==> config.mk <==
export PLATFORM = ihp-sg13g2
export DESIGN_NAME = gpo_pad_tx
export DESIGN_NICKNAME = d
export VERILOG_FILES = /design/src/rtl/gpo_pad_tx.sv
export SDC_FILE = /design/constraint.sdc
export NUM_CORES = 1
export LEC_CHECK = 0
export ABC_AREA = 1
export BUFFER_PORTS_ARGS = -buffer_cell sg13g2_buf_4
export CAP_MARGIN = 30
export CORE_UTILIZATION = 40
export DETAILED_ROUTE_END_ITERATION = 7
export GPL_ROUTABILITY_DRIVEN = 1
export HOLD_SLACK_MARGIN = 0.06
export MAX_ROUTING_LAYER = Metal4
export PLACE_DENSITY = 0.69
export SLEW_MARGIN = 30
export SYNTH_ARGS = -nofsm -noshare
export SYNTH_HDL_FRONTEND = slang
export SYNTH_SLANG_ARGS = --single-unit
==> constraint.sdc <==
create_clock -name CLK_I -period 2.05 [get_ports CLK_I]
set_clock_uncertainty 0.2 [all_clocks]
set_input_delay 0.3075 -clock CLK_I [delete_from_list [all_inputs] [get_ports CLK_I]]
set_output_delay 0.3075 -clock CLK_I [all_outputs]
set_load 0.03 [all_outputs]
==> src/rtl/gpo_pad_tx.sv <==
// gpo_pad_tx: serial transmitter driving a general-purpose output pad.
// Accepts parallel words over a valid/ready handshake and shifts them onto the pad
// at a programmable bit period.
// OE_O rises GUARD cycles before the first bit and falls GUARD cycles after the last bit.
// Back-to-back words, handed over in the final cycle of a frame, follow with no gap.
//
// Ports:
//   CLK_I        core clock
//   RST_I        asynchronous reset, active-high
//   EN_I         block enable; low aborts any frame in flight
//   DIV_I        bit period minus 1
//   LSB_FIRST_I  1 = LSB shifted first, 0 = MSB first
//   IDLE_I       level driven on DO_O during lead/lag
//   DS_I         pad drive strength for the next frame
//   DATA_I       word to transmit
//   VALID_I      DATA_I valid
//   READY_O      block can accept a word (combinational)
//   DO_O         pad data out
//   OE_O         pad output enable
//   DS_O         pad drive strength
//   BUSY_O       frame in progress
//   DONE_O       one-cycle pulse per completed frame
module gpo_pad_tx #(
   parameter int DW    = 8,
   parameter int DIV_W = 8,
   parameter int GUARD = 2
) (
   input  logic             CLK_I,
   input  logic             RST_I,
   input  logic             EN_I,
   input  logic [DIV_W-1:0] DIV_I,
   input  logic             LSB_FIRST_I,
   input  logic             IDLE_I,
   input  logic [1:0]       DS_I,
   input  logic [DW-1:0]    DATA_I,
   input  logic             VALID_I,
   output logic             READY_O,
   output logic             DO_O,
   output logic             OE_O,
   output logic [1:0]       DS_O,
   output logic             BUSY_O,
   output logic             DONE_O
);

   localparam int BW = (DW > 1) ? $clog2(DW) : 1;
   localparam int GW = (GUARD > 1) ? $clog2(GUARD) : 1;
   localparam logic [BW-1:0] BIT_LAST = BW'(DW - 1);
   localparam logic [GW-1:0] GRD_LAST = GW'((GUARD > 0) ? GUARD - 1 : 0);

   typedef enum logic [1:0] {StIdle, StLead, StShift, StLag} state_e;

   state_e           state_q, state_d;
   logic [GW-1:0]    gcnt_q, gcnt_d;
   logic [DIV_W-1:0] div_cnt_q, div_cnt_d;
   logic [BW-1:0]    bit_cnt_q, bit_cnt_d;
   logic [DIV_W-1:0] div_q, div_d;
   logic             idle_q, idle_d;
   logic [DW-1:0]    sh_q, sh_d;
   logic             do_q, do_d;
   logic             oe_q, oe_d;
   logic [1:0]       ds_q, ds_d;
   logic             busy_q, busy_d;
   logic             done_q, done_d;

   logic             last_cycle;
   logic             xfer;
   logic [DW-1:0]    word;

   // Words are normalised to LSB-first at load so the shifter only ever moves one way.
   function automatic logic [DW-1:0] order(input logic [DW-1:0] w, input logic lsb);
      logic [DW-1:0] r;
      r = {<<{w}};
      return lsb ? w : r;
   endfunction

   assign last_cycle = (state_q == StShift) && (div_cnt_q == div_q) && (bit_cnt_q == BIT_LAST);
   assign READY_O    = EN_I && !RST_I && ((state_q == StIdle) || last_cycle);
   assign xfer       = VALID_I && READY_O;

   always_comb begin
      state_d   = state_q;
      gcnt_d    = gcnt_q;
      div_cnt_d = div_cnt_q;
      bit_cnt_d = bit_cnt_q;
      div_d     = div_q;
      idle_d    = idle_q;
      sh_d      = sh_q;
      do_d      = do_q;
      oe_d      = oe_q;
      ds_d      = ds_q;
      done_d    = 1'b0;
      word      = order(DATA_I, LSB_FIRST_I);

      if (!EN_I) begin
         // Abort: frame discarded, no DONE pulse; idle state is left untouched.
         if (state_q != StIdle) begin
            state_d = StIdle;
            oe_d    = 1'b0;
            do_d    = 1'b0;
         end
      end else begin
         unique case (state_q)
            StIdle: begin
               if (xfer) begin
                  div_d     = DIV_I;
                  idle_d    = IDLE_I;
                  ds_d      = DS_I;
                  oe_d      = 1'b1;
                  gcnt_d    = '0;
                  div_cnt_d = '0;
                  bit_cnt_d = '0;
                  if (GUARD > 0) begin
                     state_d = StLead;
                     do_d    = IDLE_I;
                     sh_d    = word;
                  end else begin
                     state_d = StShift;
                     do_d    = word[0];
                     sh_d    = word >> 1;
                  end
               end
            end
            StLead: begin
               if (gcnt_q == GRD_LAST) begin
                  state_d   = StShift;
                  gcnt_d    = '0;
                  div_cnt_d = '0;
                  bit_cnt_d = '0;
                  do_d      = sh_q[0];
                  sh_d      = sh_q >> 1;
               end else begin
                  gcnt_d = gcnt_q + 1'b1;
               end
            end
            StShift: begin
               if (div_cnt_q == div_q) begin
                  div_cnt_d = '0;
                  if (bit_cnt_q == BIT_LAST) begin
                     done_d    = 1'b1;
                     bit_cnt_d = '0;
                     if (xfer) begin
                        // Chained word: first bit and new drive strength land together.
                        div_d  = DIV_I;
                        idle_d = IDLE_I;
                        ds_d   = DS_I;
                        do_d   = word[0];
                        sh_d   = word >> 1;
                     end else if (GUARD > 0) begin
                        state_d = StLag;
                        gcnt_d  = '0;
                        do_d    = idle_q;
                     end else begin
                        state_d = StIdle;
                        oe_d    = 1'b0;
                        do_d    = 1'b0;
                     end
                  end else begin
                     bit_cnt_d = bit_cnt_q + 1'b1;
                     do_d      = sh_q[0];
                     sh_d      = sh_q >> 1;
                  end
               end else begin
                  div_cnt_d = div_cnt_q + 1'b1;
               end
            end
            StLag: begin
               if (gcnt_q == GRD_LAST) begin
                  state_d = StIdle;
                  gcnt_d  = '0;
                  oe_d    = 1'b0;
                  do_d    = 1'b0;
               end else begin
                  gcnt_d = gcnt_q + 1'b1;
               end
            end
            default: begin
               state_d = StIdle;
               oe_d    = 1'b0;
               do_d    = 1'b0;
            end
         endcase
      end

      busy_d = (state_d != StIdle);
   end

   always_ff @(posedge CLK_I or posedge RST_I) begin
      if (RST_I) begin
         state_q   <= StIdle;
         gcnt_q    <= '0;
         div_cnt_q <= '0;
         bit_cnt_q <= '0;
         div_q     <= '0;
         idle_q    <= 1'b0;
         sh_q      <= '0;
         do_q      <= 1'b0;
         oe_q      <= 1'b0;
         ds_q      <= 2'b00;
         busy_q    <= 1'b0;
         done_q    <= 1'b0;
      end else begin
         state_q   <= state_d;
         gcnt_q    <= gcnt_d;
         div_cnt_q <= div_cnt_d;
         bit_cnt_q <= bit_cnt_d;
         div_q     <= div_d;
         idle_q    <= idle_d;
         sh_q      <= sh_d;
         do_q      <= do_d;
         oe_q      <= oe_d;
         ds_q      <= ds_d;
         busy_q    <= busy_d;
         done_q    <= done_d;
      end
   end

   assign DO_O   = do_q;
   assign OE_O   = oe_q;
   assign DS_O   = ds_q;
   assign BUSY_O = busy_q;
   assign DONE_O = done_q;

endmodule

== Word-level counts from Yosys, hierarchy flattened ==
Index checks and enable logic that the tools add are counted.

* Add/sub/neg operators: 3
* Equal/unequal tests: 16
* Muxes and demuxes: 59
* Reductions and logical operators: 21

{| class="wikitable"
|+ Operator list
! operator !! number
|-
| $mux W8 || 12
|-
| $pmux W8 S3 || 2
|-
| $mux W1 || 22
|-
| $mux W2 || 11
|-
| $pmux W8 S2 || 1
|-
| $reduce_and A5 Y1 || 3
|-
| $mux W3 || 4
|-
| $ne A3 B3 Y1 const B || 4
|-
| $reduce_and A4 Y1 || 3
|-
| $pmux W3 S3 || 1
|-
| $add A8 B1 Y8 const B || 1
|-
| $eq A8 B8 Y1 || 1
|-
| $pmux W2 S4 || 1
|-
| $reduce_bool A2 Y1 || 4
|-
| $ne A2 B2 Y1 const B || 3
|-
| $reduce_and A6 Y1 || 1
|-
| $logic_and A1 B1 Y1 || 5
|-
| $eq A2 B2 Y1 const B || 2
|-
| $ne A2 B1 Y1 const B || 2
|-
| $pmux W1 S2 || 2
|-
| $pmux W1 S4 || 1
|-
| $pmux W2 S2 || 1
|-
| $add A3 B1 Y3 const B || 1
|-
| $eq A3 B3 Y1 const B || 1
|-
| other kinds (10) || 10
|}

* Bits in registers: 37
* Output and inout port bits: 7
* Logic and storage cells: 111

== Logic depth before layout (Yosys ltp) ==
Gate-level depths: netlist of run 1.

* Depth in word-level cells: 12
* Depth in mapped cells: 13
* Depth with buffers taken out: 12

== Worst setup path after synthesis of run 1 ==
OpenSTA, ideal clock, no wires.

* Path type: register to register
* Start point: register bit_cnt_q[0]
* End point: register sh_q[0]
* Arrival: 1.271 ns
* Required time: 1.731 ns
* Path slack: 0.460 ns
* Stages on the path, launching flop included: 12
* Buffers on the path: 1
* Clock period less this slack: 1.590 ns
* Cell sequence: dfrbpq_1 > nand2_2 > nor3_2 > nand3_1 > nand2_2 > nand3_1 > buf_4 > nand2_2 > nand2_2 > nor2_2 > nand3_1 > nand2_1

* Longest elaborated chain between the ends: 7

{| class="wikitable"
|+ Ends and longest elaborated chain
! what !! line !! RTL
|-
| start: declaration || 55 || <nowiki>logic [BW-1:0] bit_cnt_q, bit_cnt_d;</nowiki>
|-
| start signal: assignment || 205 || <nowiki>bit_cnt_q <= bit_cnt_d;</nowiki>
|-
| $eq A3 B3 Y1 (*) || 76, 138 ||
|-
| $logic_and A1 B1 Y1 || 76 || <nowiki>assign last_cycle = (state_q == StShift) && (div_cnt_q == div_q) && (bit_cnt_q == BIT_LAST);</nowiki>
|-
| $logic_or A1 B1 Y1 || 77 || <nowiki>assign READY_O = EN_I && !RST_I && ((state_q == StIdle) || last_cycle);</nowiki>
|-
| $logic_and A1 B1 Y1 || 77 ||
|-
| $logic_and A1 B1 Y1 || 78 || <nowiki>assign xfer = VALID_I && READY_O;</nowiki>
|-
| $ne A3 B3 Y1 (no source line) / $ne A2 B2 Y1 (equally long branches) || -- ||
|-
| $reduce_and A6 Y1 (no source line) || -- ||
|-
| end signal: assignment || 195 || <nowiki>sh_q <= '0;</nowiki>
|-
| end signal: assignment || 208 || <nowiki>sh_q <= sh_d;</nowiki>
|-
| end: declaration || 58 || <nowiki>logic [DW-1:0] sh_q, sh_d;</nowiki>
|}

Every way passes the cells marked *; elsewhere a longest branch is shown, timed or not. The select of a mux whose other input is x is not followed.
A chain may end at the register's enable or synchronous reset.

== Worst setup path after layout of run 1 ==
* Start point: register div_cnt_q[1]
* End point: register sh_q[5]

* Longest elaborated chain between the ends: 8

{| class="wikitable"
|+ Ends and longest elaborated chain
! what !! line !! RTL
|-
| start: declaration || 54 || <nowiki>logic [DIV_W-1:0] div_cnt_q, div_cnt_d;</nowiki>
|-
| start signal: assignment || 204 || <nowiki>div_cnt_q <= div_cnt_d;</nowiki>
|-
| $eq A8 B8 Y1 (*) || 76, 136 ||
|-
| $logic_and A1 B1 Y1 (2 in a row) || 76 ||
|-
| $logic_or A1 B1 Y1 || 77 ||
|-
| $logic_and A1 B1 Y1 || 77 ||
|-
| $logic_and A1 B1 Y1 || 78 ||
|-
| $ne A3 B3 Y1 (no source line) / $ne A2 B2 Y1 (equally long branches) || -- ||
|-
| $reduce_and A6 Y1 (no source line) (*) || -- ||
|}

Every way passes the cells marked *; elsewhere a longest branch is shown, timed or not.

==> results.toml, run 1 <==
[logic_synthesis]
syn_area_per_cell_um2 = 14.5
yosysUniqueCellTypes = 25
yosysWarnings = 1
syn_nets = 282
synth_cells = 258
synth_seq_cells = 37
yosysSeqAreaShare_pct = 48.4
synth_area_mm2 = 0.00374

[floorplan]
io_pins = 31
die-area_mm2 = 0.0174
num_tap_cells = 0
coreArea_mm2 = 0.00912
row_count = 25
die-height_um = 132
fp.dieW_um = 132
initial_core_util_pct = 41.1

[grt]
antenna_found_initial = 0
grt_pass1_wl_um = 11000
grt_pass1_vias = 1906
overflow = 0
grt_max_degree = 9
grt_use_total_pct = 7.77

[pwr]
swShare_pct = 21.0
leakage_nw = 312
seq_power_share_pct = 65.2
power.switching_uw = 402
power.density_mw_per_mm2 = 427
vdd_drop_max_v = 0.00449
pwr-share-comb_pct = 17.2
internal_power_mw = 1.51
pwr-share-clk_pct = 17.6

[timing]
tns_ns = 0
hold_slack_ns = 0.0721
slew_headroom_pct = 86.5
tightest_slew_ns = 0.339
final-hold-violation-count = 0
rsz0062_at_grt = "false"
finalSetupViolCount = 0
fmax_mhz = 530
finalMaxSlewViolations = 0
finalCriticalPeriod_ns = 1.89
min_period_over_period_pct = 92.0
drv_fanout = 0

[final_layout]
drive_gt1_share_pct = 16.8
ff_latch_area_mm2 = 0.00181
areaGrowthSynthToFinish_pct = 19.7
fillers = 546
antenna_cells = 0
multiInputGateArea_mm2 = 0.00168
fin_nets = 339

[setup_path]
crit_chain = "xnor2_1 -> nand2_1 -> nor2_1 -> nand3_1 -> nand2_2 -> nand3_1 -> buf_2 -> nand2_2 -> nand2_2 -> nor2_2 -> buf_1 -> nand3_1 -> nand2_1"
worstPathRequired_ns = 1.96
worstReg2RegEnd = "sh_q[5]$_DFFE_PP0P_"
crit_arrival_ns = 1.79
worst-path-buf-inv = 2
crit_path_max_incr_delay_ns = 0.23
cp_top_family = "simple AND/OR/NAND/NOR gates"
critical_path.endpoint = "sh_q[5]$_DFFE_PP0P_"
cp_slowest_cell = "dfrbpq_1"
rr_worst_depth = 13
crit_path_max_fanout = 8
cp.depth = 13
rrSetupSlack_ns = 0.16
crit_path_end_kind = "flip-flop"
worstSetupPathType = "flip-flop to flip-flop"
startpoint = "div_cnt_q[1]$_DFFE_PP0P_"
r2r_start = "div_cnt_q[1]$_DFFE_PP0P_"
startpoint_type = "flip-flop"

[cts]
worstSkewPairLatency_ns = 0.23
clock-sinks = 37
clk_path_buf_depth = 2
clkSlewWorstSetupHoldPaths_ns = 0.04
cts_tree = "built"
htreeDepth = 3
cts-buffers-inserted = 9
cts_resized = 0
clockRootBuffer = "buf_4"

[route]
route.detailed.drc = 0
avgViaCountPerCell = 5.67
dr.pass1.iters = 4
first_iter_violations = 124
drt-wirelength-per-cell_um = 20.9
vias = 1791
wirelength_um = 6620
postRouteAntennaNets = 0

[run_status]
outcome = "finished clean"

[hold_path]
hold_path.class = "primary input to flip-flop"

[job]
max_cap_violations = 0

[place]
io_buffers = 30
dp_hpwl_um = 5100
place_congestion = 0.604
synthesized netlist by cell type, drive strengths merged:
cell type,n,area (µm²)
nand2,66,501
dfrbpq,37,1810
inv,35,192
nand3,23,209
o21ai,22,200
nor2,19,142
a21oi,16,151
mux2,10,181
xnor2,10,145
buf,6,56.2
a22oi,4,43.4
nand2b,3,27.2
a21o,1,12.7
and2,1,9.07
and3,1,12.7
nand4,1,10.9
nor2b,1,9.07
nor3,1,16.3
xor2,1,14.5
what timing repair did:
item	4_1_cts	5_1_grt
hold endpoints to repair	1	4
hold buffers	1	4
setup buffers	0	2
endpoints found under the setup margin	0	7
metal layers:
metal / share of wire (%) / vias up / wire length (µm) / track usage [%]
Metal1: - / 971 / - / -
Metal2: 54 / 804 / 3550 / 13.7
Metal3: 45 / 16 / 2960 / 9.15
Metal4: 1.7 / 0 / 114 / 0
Metal5: 0 / - / 0 / -
registers in the layout (all words and copies together), names as in the netlist:
signal and count:
DO_O 1, div_cnt_q 8, BUSY_O 1, state_q 2, OE_O 1, gcnt_q 1
DS_O 2, sh_q 8, div_q 8, idle_q 1, DONE_O 1, bit_cnt_q 3
kinds of logic (layout without fill, tap and decap cells):
kind of cell	count (synthesis)	after routing	synth area share, %
AND/OR/NAND/NOR	116	116	25.0
AO/OA/AOI/OAI	43	43	10.8
XOR/XNOR	11	11	4.26
flip-flops	37	37	48.4
buffers and inverters	41	99	6.64
multiplexers	10	10	4.85
cells in the final DEF (no fill, tap or decap), types with 5 or more instances in the layout:
cell	n
xnor2_1	10
nand3_1	23
o21ai_1	22
buf_1	13
a21oi_1	15
dlygate4sd3_1	5
buf_4	39
nand2_1	60
mux2_1	10
dfrbpq_1	37
nor2_1	18
nand2_2	6
inv_1	37
power by group through the flow:
stage                     sequential, mW  clock (mW)  combinational, mW
after detailed placement            1.26           0              0.322
final                               1.25       0.336              0.329
after CTS                           1.25       0.343              0.324
after global routing                1.26       0.370              0.366
after floorplan                     1.26           0              0.201
after global placement              1.26           0              0.315
final cells by class:
class | instances | share of cell area [%]
Timing Repair Buffer | 52 | 14.4
Sequential cell | 37 | 40.4
Inverter | 35 | 4.29
Clock inverter | 3 | 0.364
Clock buffer | 9 | 2.91
Multi-Input combinational cell | 180 | 37.6
per-stage QoR:
| step | instance area (µm²) | power, mW | setup slack (ns) | util [%] | std cells |
|---|---|---|---|---|---|
| 4_1_cts | 4400 | 1.92 | 0.0610 | 48.3 | 310 |
| 3_5_place_dp | 4240 | 1.58 | 0.0571 | 46.5 | 297 |
| 3_3_place_gp | 4240 | 1.57 | 0.149 | 46.5 | 297 |
| 5_1_grt | 4480 | 2.00 | 0.0174 | 49.2 | 316 |
| 2_1_floorplan | 3740 | 1.46 | 0.460 | - | 258 |
| 6_report | 4480 | 1.91 | 0.163 | 49.2 | 316 |
how the worst min path moves through the flow:
stage | from | to | slack (ns) | depth (start not counted)
after global routing | DIV_I[2] | div_q[2]$_DFFE_PP0P_ | 0.06 | 2
final | DIV_I[0] | div_q[0]$_DFFE_PP0P_ | 0.07 | 2
after global placement | sh_q[2]$_DFFE_PP0P_ | sh_q[2]$_DFFE_PP0P_ | 0.08 | 2
after floorplan | sh_q[1]$_DFFE_PP0P_ | sh_q[1]$_DFFE_PP0P_ | 0.07 | 2
after CTS | DIV_I[4] | div_q[4]$_DFFE_PP0P_ | 0.06 | 2
after detailed placement | sh_q[0]$_DFFE_PP0P_ | sh_q[0]$_DFFE_PP0P_ | 0.08 | 2
Power figures use the tool's default switching activity.
==> inputs of run 2 (changes only) <==
- ABC_AREA: 1 -> default
- PLACE_DENSITY: 0.69 -> 0.68
==> run 2 against run 1 <==
Global-route usage increased by 0.37 points. Non-clock buffer count increased by 11. Critical path type is now flip-flop to output port. Setup slack improved by 0.0056 ns. Fmax increased by 0.30%. Worst hold slack improved by 0.048 ns. Wire length increased by 11%. Sequential cell count unchanged. Sequential share of layout area decreased by 3.6 points. Core utilization increased by 0.50 points. Sequential power decreased by 6%. Critical endpoint is now READY_O.
==> results.toml, run 2 <==
[run_status]
outcome = "finished clean"

[logic_synthesis]
yosysUniqueCellTypes = 28
synth_common_cells = "dfrbpq_1 (37), mux2_1 (37), nand2_1 (19), o21ai_1 (16), xnor2_1 (13)"
syn_nets = 266
yosysTopAreaCell = "dfrbpq_1"
syn_area_per_cell_um2 = 17.0
synthTopCellsByArea = "dfrbpq_1 (44%), mux2_1 (16%), xnor2_1 (4.6%), o21ai_1 (3.5%), nand2_1 (3.4%)"
yosysSeqAreaShare_pct = 44.1
yosysWarnings = 1
synth_flop_cell = "dfrbpq_1"
synth_area_mm2 = 0.00411
synth_cells = 242
synth_top_area_share_pct = 44.1
synth_seq_cells = 37

[hold_path]
holdPathStages = 1
hold_start = "DS_O[0]$_DFFE_PP0P_"
hold_path.class = "flip-flop to flip-flop"
holdPathEnd = "DS_O[0]$_DFFE_PP0P_"

[cts]
clock-sinks = 37
clk_path_buf_depth = 2
cts-buffers-inserted = 9
cts_tree = "built"
clkSlewWorstSetupHoldPaths_ns = 0.05
worstSkewPairLatency_ns = 0.24
clockRootBuffer = "buf_4"
htreeDepth = 3
cts_setup_buffers = 0

[timing]
fmax_mhz = 532
finalSetupViolCount = 0
tns_ns = 0
hold_slack_ns = 0.120
rsz0062_at_grt = "false"
final-hold-violation-count = 0
drv_fanout = 0
min_period_over_period_pct = 91.8
finalCriticalPeriod_ns = 1.88
slew_headroom_pct = 81.2
tightest_slew_ns = 0.472
finalMaxSlewViolations = 0

[place]
place_area_mm2 = 0.00457
dp_hpwl_um = 5480
place_congestion = 0.601
io_buffers = 30

[setup_path]
crit_arrival_ns = 1.37
worstPathRequired_ns = 1.54
crit_path_max_fanout = 7
worstReg2RegEnd = "sh_q[1]$_DFFE_PP0P_"
r2r_start = "div_cnt_q[0]$_DFFE_PP0P_"
crit_path_max_incr_delay_ns = 0.25
cp_slowest_cell = "dfrbpq_1"
crit_chain = "xnor2_1 -> nand4_1 -> nor4_2 -> nor2_1 -> nor3_1 -> buf_4"
rr_worst_depth = 5
startpoint_type = "flip-flop"
rrSetupSlack_ns = 0.24
worstSetupPathType = "flip-flop to output port"
crit_path_end_kind = "output port"

[route]
first_iter_violations = 95
postRouteAntennaNets = 0
drt-wirelength-per-cell_um = 24.3
avgViaCountPerCell = 6.14
wirelength_um = 7370
vias = 1868
dr.pass1.iters = 4
route.detailed.drc = 0

[floorplan]
num_tap_cells = 0
coreArea_mm2 = 0.00991
die-height_um = 136
die-area_mm2 = 0.0186
io_pins = 31
initial_core_util_pct = 41.5
row_count = 26
fp.dieW_um = 136

[final_layout]
antenna_cells = 0
areaGrowthSynthToFinish_pct = 19.6
drive_gt1_share_pct = 14.8
final_common_cell = "buf_4"
fillers = 599
top_regs = "div_cnt_q x8, div_q x8, sh_q x8"
fin_nets = 327
final_cell_mix = "buf_4 (39), dfrbpq_1 (37), mux2_1 (37)"
final_area_mm2 = 0.00492

[grt]
grt_max_degree = 9
grt_pass1_wl_um = 11800
grt_pass1_vias = 1969
overflow = 0
antenna_found_initial = 0
grt_use_total_pct = 8.14

[pwr]
vdd_drop_max_v = 0.00330
power.density_mw_per_mm2 = 375
leakage_nw = 336

[job]
max_cap_violations = 0
## run 2: cell count changes after synthesis, sizes merged, moves of 8 or more
cell    change
inv        -23
nand2b      +9
nand2      -47
nor2        -8
mux2       +27
nand3      -13
## run 2: where the power goes
group | internal, mW | switching (mW)
Combinational | 0.197 | 0.137
Clock | 0.165 | 0.166
Sequential | 1.12 | 0.0559
Total | 1.49 | 0.359
## run 2: final cells by class
| class | count | area [µm²] | area share [%] |
|---|---|---|---|
| Multi-Input combinational cell | 180 | 2110 | 42.8 |
| Sequential cell | 37 | 1810 | 36.8 |
| Timing Repair Buffer | 63 | 787 | 16.0 |
| Clock buffer | 9 | 131 | 2.65 |
| Inverter | 12 | 65.3 | 1.33 |
| Clock inverter | 3 | 16.3 | 0.332 |
## run 2: layer usage
| layer | global-route usage (%) | wire length, µm | part of all wire, % |
|---|---|---|---|
| Metal5 | - | 0 | 0 |
| Metal4 | 0.0509 | 73 | 0.99 |
| Metal3 | 9.62 | 3380 | 46 |
| Metal2 | 14.3 | 3920 | 53 |
## run 2: worst max-delay path, delay by kind of cell (launching register included)
kind                      cells  cell delay [ns]
xor gates and xnor gates      1             0.13
buffers and inverters         1             0.14
DFF                           1             0.25
and+or+nand+nor               4             0.61
## run 2: worst max path at each step
| stage | startpoint | endpoint | cells after the start |
|---|---|---|---|
| finish | div_cnt_q[0]$_DFFE_PP0P_ | READY_O | 6 |
| global route | div_cnt_q[0]$_DFFE_PP0P_ | READY_O | 6 |
| CTS | div_cnt_q[0]$_DFFE_PP0P_ | READY_O | 6 |
| detailed placement | div_cnt_q[0]$_DFFE_PP0P_ | sh_q[1]$_DFFE_PP0P_ | 5 |
| global placement | div_cnt_q[3]$_DFFE_PP0P_ | div_q[4]$_DFFE_PP0P_ | 6 |
| floorplan | div_cnt_q[0]$_DFFE_PP0P_ | READY_O | 5 |
## run 2: kinds of logic after synthesis
family / share of synthesized area [%]
buffers and inverters: 4.94
DFF: 44.1
muxes: 16.3
xor gates and xnor gates: 4.59
AOI/OAI and AO/OA: 11.2
and+or+nand+nor: 18.9
## run 2: what timing repair did
item                       CTS  global route
hold endpoints to repair    11             1
setup endpoints to repair    0             1
resized for setup            0             1
hold buffers                11             1
## run 2: metrics by stage
stage	total power, mW	instances	utilization, %	setup slack, ns
detailed placement	1.51	280	46.1	0.317
global placement	1.50	280	46.1	0.332
CTS	1.85	303	49.4	0.101
finish	1.85	304	49.7	0.169
floorplan	1.41	242	-	0.450
global route	1.92	304	49.7	0.0543
==> inputs of run 3 (changes only) <==
- CORE_UTILIZATION: 40 -> 38
- PLACE_DENSITY: 0.68 -> 0.62
==> run 3 against run 2 <==
Register-to-register slack better by 0.02 ns. Core utilization decreased by 3.0 points. Total power about the same. Sequential power about the same. Fmax rose by 1.7%. Largest power group unchanged. Highest routed layer unchanged. First-iteration DRC count up 11%. Combinational power about the same.
==> results.toml, run 3 (synthesis gave the netlist of run 2 again) <==
[pwr]
power.density_mw_per_mm2 = 374
seq_power_share_pct = 63.9
leakage_nw = 381
pwr-share-comb_pct = 18.1
vdd_drop_max_v = 0.00269
power.switching_uw = 359
pwr-share-clk_pct = 18.0
swShare_pct = 19.4
internal_power_mw = 1.49

[grt]
grt_use_total_pct = 8.03
grt_pass1_wl_um = 12200
overflow = 0
top_usage_layer = "Metal2"
grt_pass1_vias = 1998
grt_max_degree = 9
grt_use_metal2_pct = 14.6
metal3_usage_pct = 9.15
antenna_found_initial = 0
grtUsagemetal4_pct = 0

[cts]
htreeDepth = 3
worstSkewPairLatency_ns = 0.24
cts_tree = "built"
clkSlewWorstSetupHoldPaths_ns = 0.04
cts_setup_buffers = 0
cts-buffers-inserted = 9
clk_path_buf_depth = 2
clock-sinks = 37
clockRootBuffer = "buf_4"

[setup_path]
cp_top_family = "simple AND/OR/NAND/NOR gates"
crit_chain = "xnor2_1 -> nand4_1 -> nor4_2 -> nor2_1 -> nor3_1 -> buf_4"
cp_slowest_cell = "dfrbpq_1"
crit_path_max_incr_delay_ns = 0.25
worst-path-buf-inv = 1
startpoint = "div_cnt_q[0]$_DFFE_PP0P_"
crit_arrival_ns = 1.34
worstPathRequired_ns = 1.54
crit_path_max_fanout = 7
worstSetupPathType = "flip-flop to output port"
crit_path_end_kind = "output port"
r2r_start = "div_cnt_q[3]$_DFFE_PP0P_"
startpoint_type = "flip-flop"

[timing]
rsz0062_at_grt = "false"
finalCriticalPeriod_ns = 1.85
fmax_mhz = 541
slew_headroom_pct = 81.4
finalMaxSlewViolations = 0
min_period_over_period_pct = 90.2
fin_ws_ns = 0.201
tightest_slew_ns = 0.466
drv_fanout = 0
final-hold-violation-count = 0
finalSetupViolCount = 0
tns_ns = 0

[final_layout]
fillers = 629
final_cell_mix = "buf_4 (39), dfrbpq_1 (37), mux2_1 (37)"
drive_gt1_share_pct = 15.0
fin_nets = 329
areaGrowthSynthToFinish_pct = 20.0
final_common_cell = "buf_4"
antenna_cells = 0
top_regs = "div_cnt_q x8, div_q x8, sh_q x8"

[floorplan]
fp.dieW_um = 139
num_tap_cells = 0
initial_core_util_pct = 38.9
row_count = 27
io_pins = 31
die-height_um = 139
coreArea_mm2 = 0.0106
die-area_mm2 = 0.0193

[hold_path]
hold_path.class = "flip-flop to flip-flop"
hold_start = "DS_O[1]$_DFFE_PP0P_"

[route]
dr.pass1.iters = 4
vias = 1894
route.detailed.drc = 0
drt-wirelength-per-cell_um = 24.6
first_iter_violations = 105
avgViaCountPerCell = 6.19
wirelength_um = 7540
postRouteAntennaNets = 0

[job]
max_cap_violations = 0

[place]
pre_cts_ws_ns = 0.298
place_congestion = 0.611
dp_hpwl_um = 5750
io_buffers = 30

[run_status]
outcome = "finished clean"
-- run 3: changes by cell type in the layout (fill, tap and decap cells not counted), sizes merged --
cell and delta:
buf +2
-- run 3: routing by layer --
layer,wire length [µm],vias up,share of wire [%]
Metal5,0,-,0
Metal2,4090,844,54
Metal1,-,1019,-
Metal3,3320,31,44
Metal4,124,0,1.6
-- run 3: path summary, 6_finish.rpt --
check	endpoint	depth (start not counted)	slack [ns]
setup / recovery	READY_O	6	0.20
hold / removal	DS_O[1]$_DFFE_PP0P_	1	0.12
setup reg to reg	sh_q[4]$_DFFE_PP0P_	5	0.26
hold reg to reg	DS_O[1]$_DFFE_PP0P_	1	0.12
max in group asynchronous	div_q[1]$_DFFE_PP0P_	4	0.94
min in group asynchronous	DONE_O$_DFF_PP0_	2	0.26
-- run 3: worst register-to-register path: cells and delay by family (launching register included) --
| kind | cells | stage delay [ns] |
|---|---|---|
| DFF | 1 | 0.23 |
| muxes | 1 | 0.22 |
| xor gates and xnor gates | 1 | 0.12 |
| AOI/OAI and AO/OA | 1 | 0.22 |
| and+or+nand+nor | 2 | 0.69 |
-- run 3: repair_timing --
item,4_1_cts,5_1_grt
hold buffers,11,1
setup endpoints to repair,0,1
resized for setup,0,1
hold endpoints to repair,11,1
-- run 3: power groups by stage --
stage / combinational (mW) / clock, mW / sequential [mW]
floorplan: 0.225 / 0 / 1.19
global placement: 0.316 / 0 / 1.19
detailed placement: 0.320 / 0 / 1.19
CTS: 0.333 / 0.341 / 1.18
global route: 0.367 / 0.383 / 1.19
finish: 0.334 / 0.333 / 1.18
-- run 3: through the flow --
stage / hold slack (ns) / std cells / total power, mW / util, % / instance area, µm²
final: 0.123 / 306 / 1.84 / 46.7 / 4940
after global routing: 0.134 / 306 / 1.94 / 46.7 / 4940
after CTS: 0.0669 / 305 / 1.85 / 46.4 / 4910
after detailed placement: 0.115 / 282 / 1.51 / 43.3 / 4580
after global placement: 0.114 / 282 / 1.51 / 43.3 / 4580
after floorplan: 0.0989 / 242 / 1.41 / - / 4110
-- run 3: layout make-up --
| type | count | area (µm²) | area share (%) |
|---|---|---|---|
| Sequential cell | 37 | 1810 | 36.7 |
| Clock inverter | 3 | 16.3 | 0.331 |
| Multi-Input combinational cell | 180 | 2110 | 42.7 |
| Inverter | 12 | 65.3 | 1.32 |
| Clock buffer | 9 | 131 | 2.65 |
| Timing Repair Buffer | 65 | 804 | 16.3 |
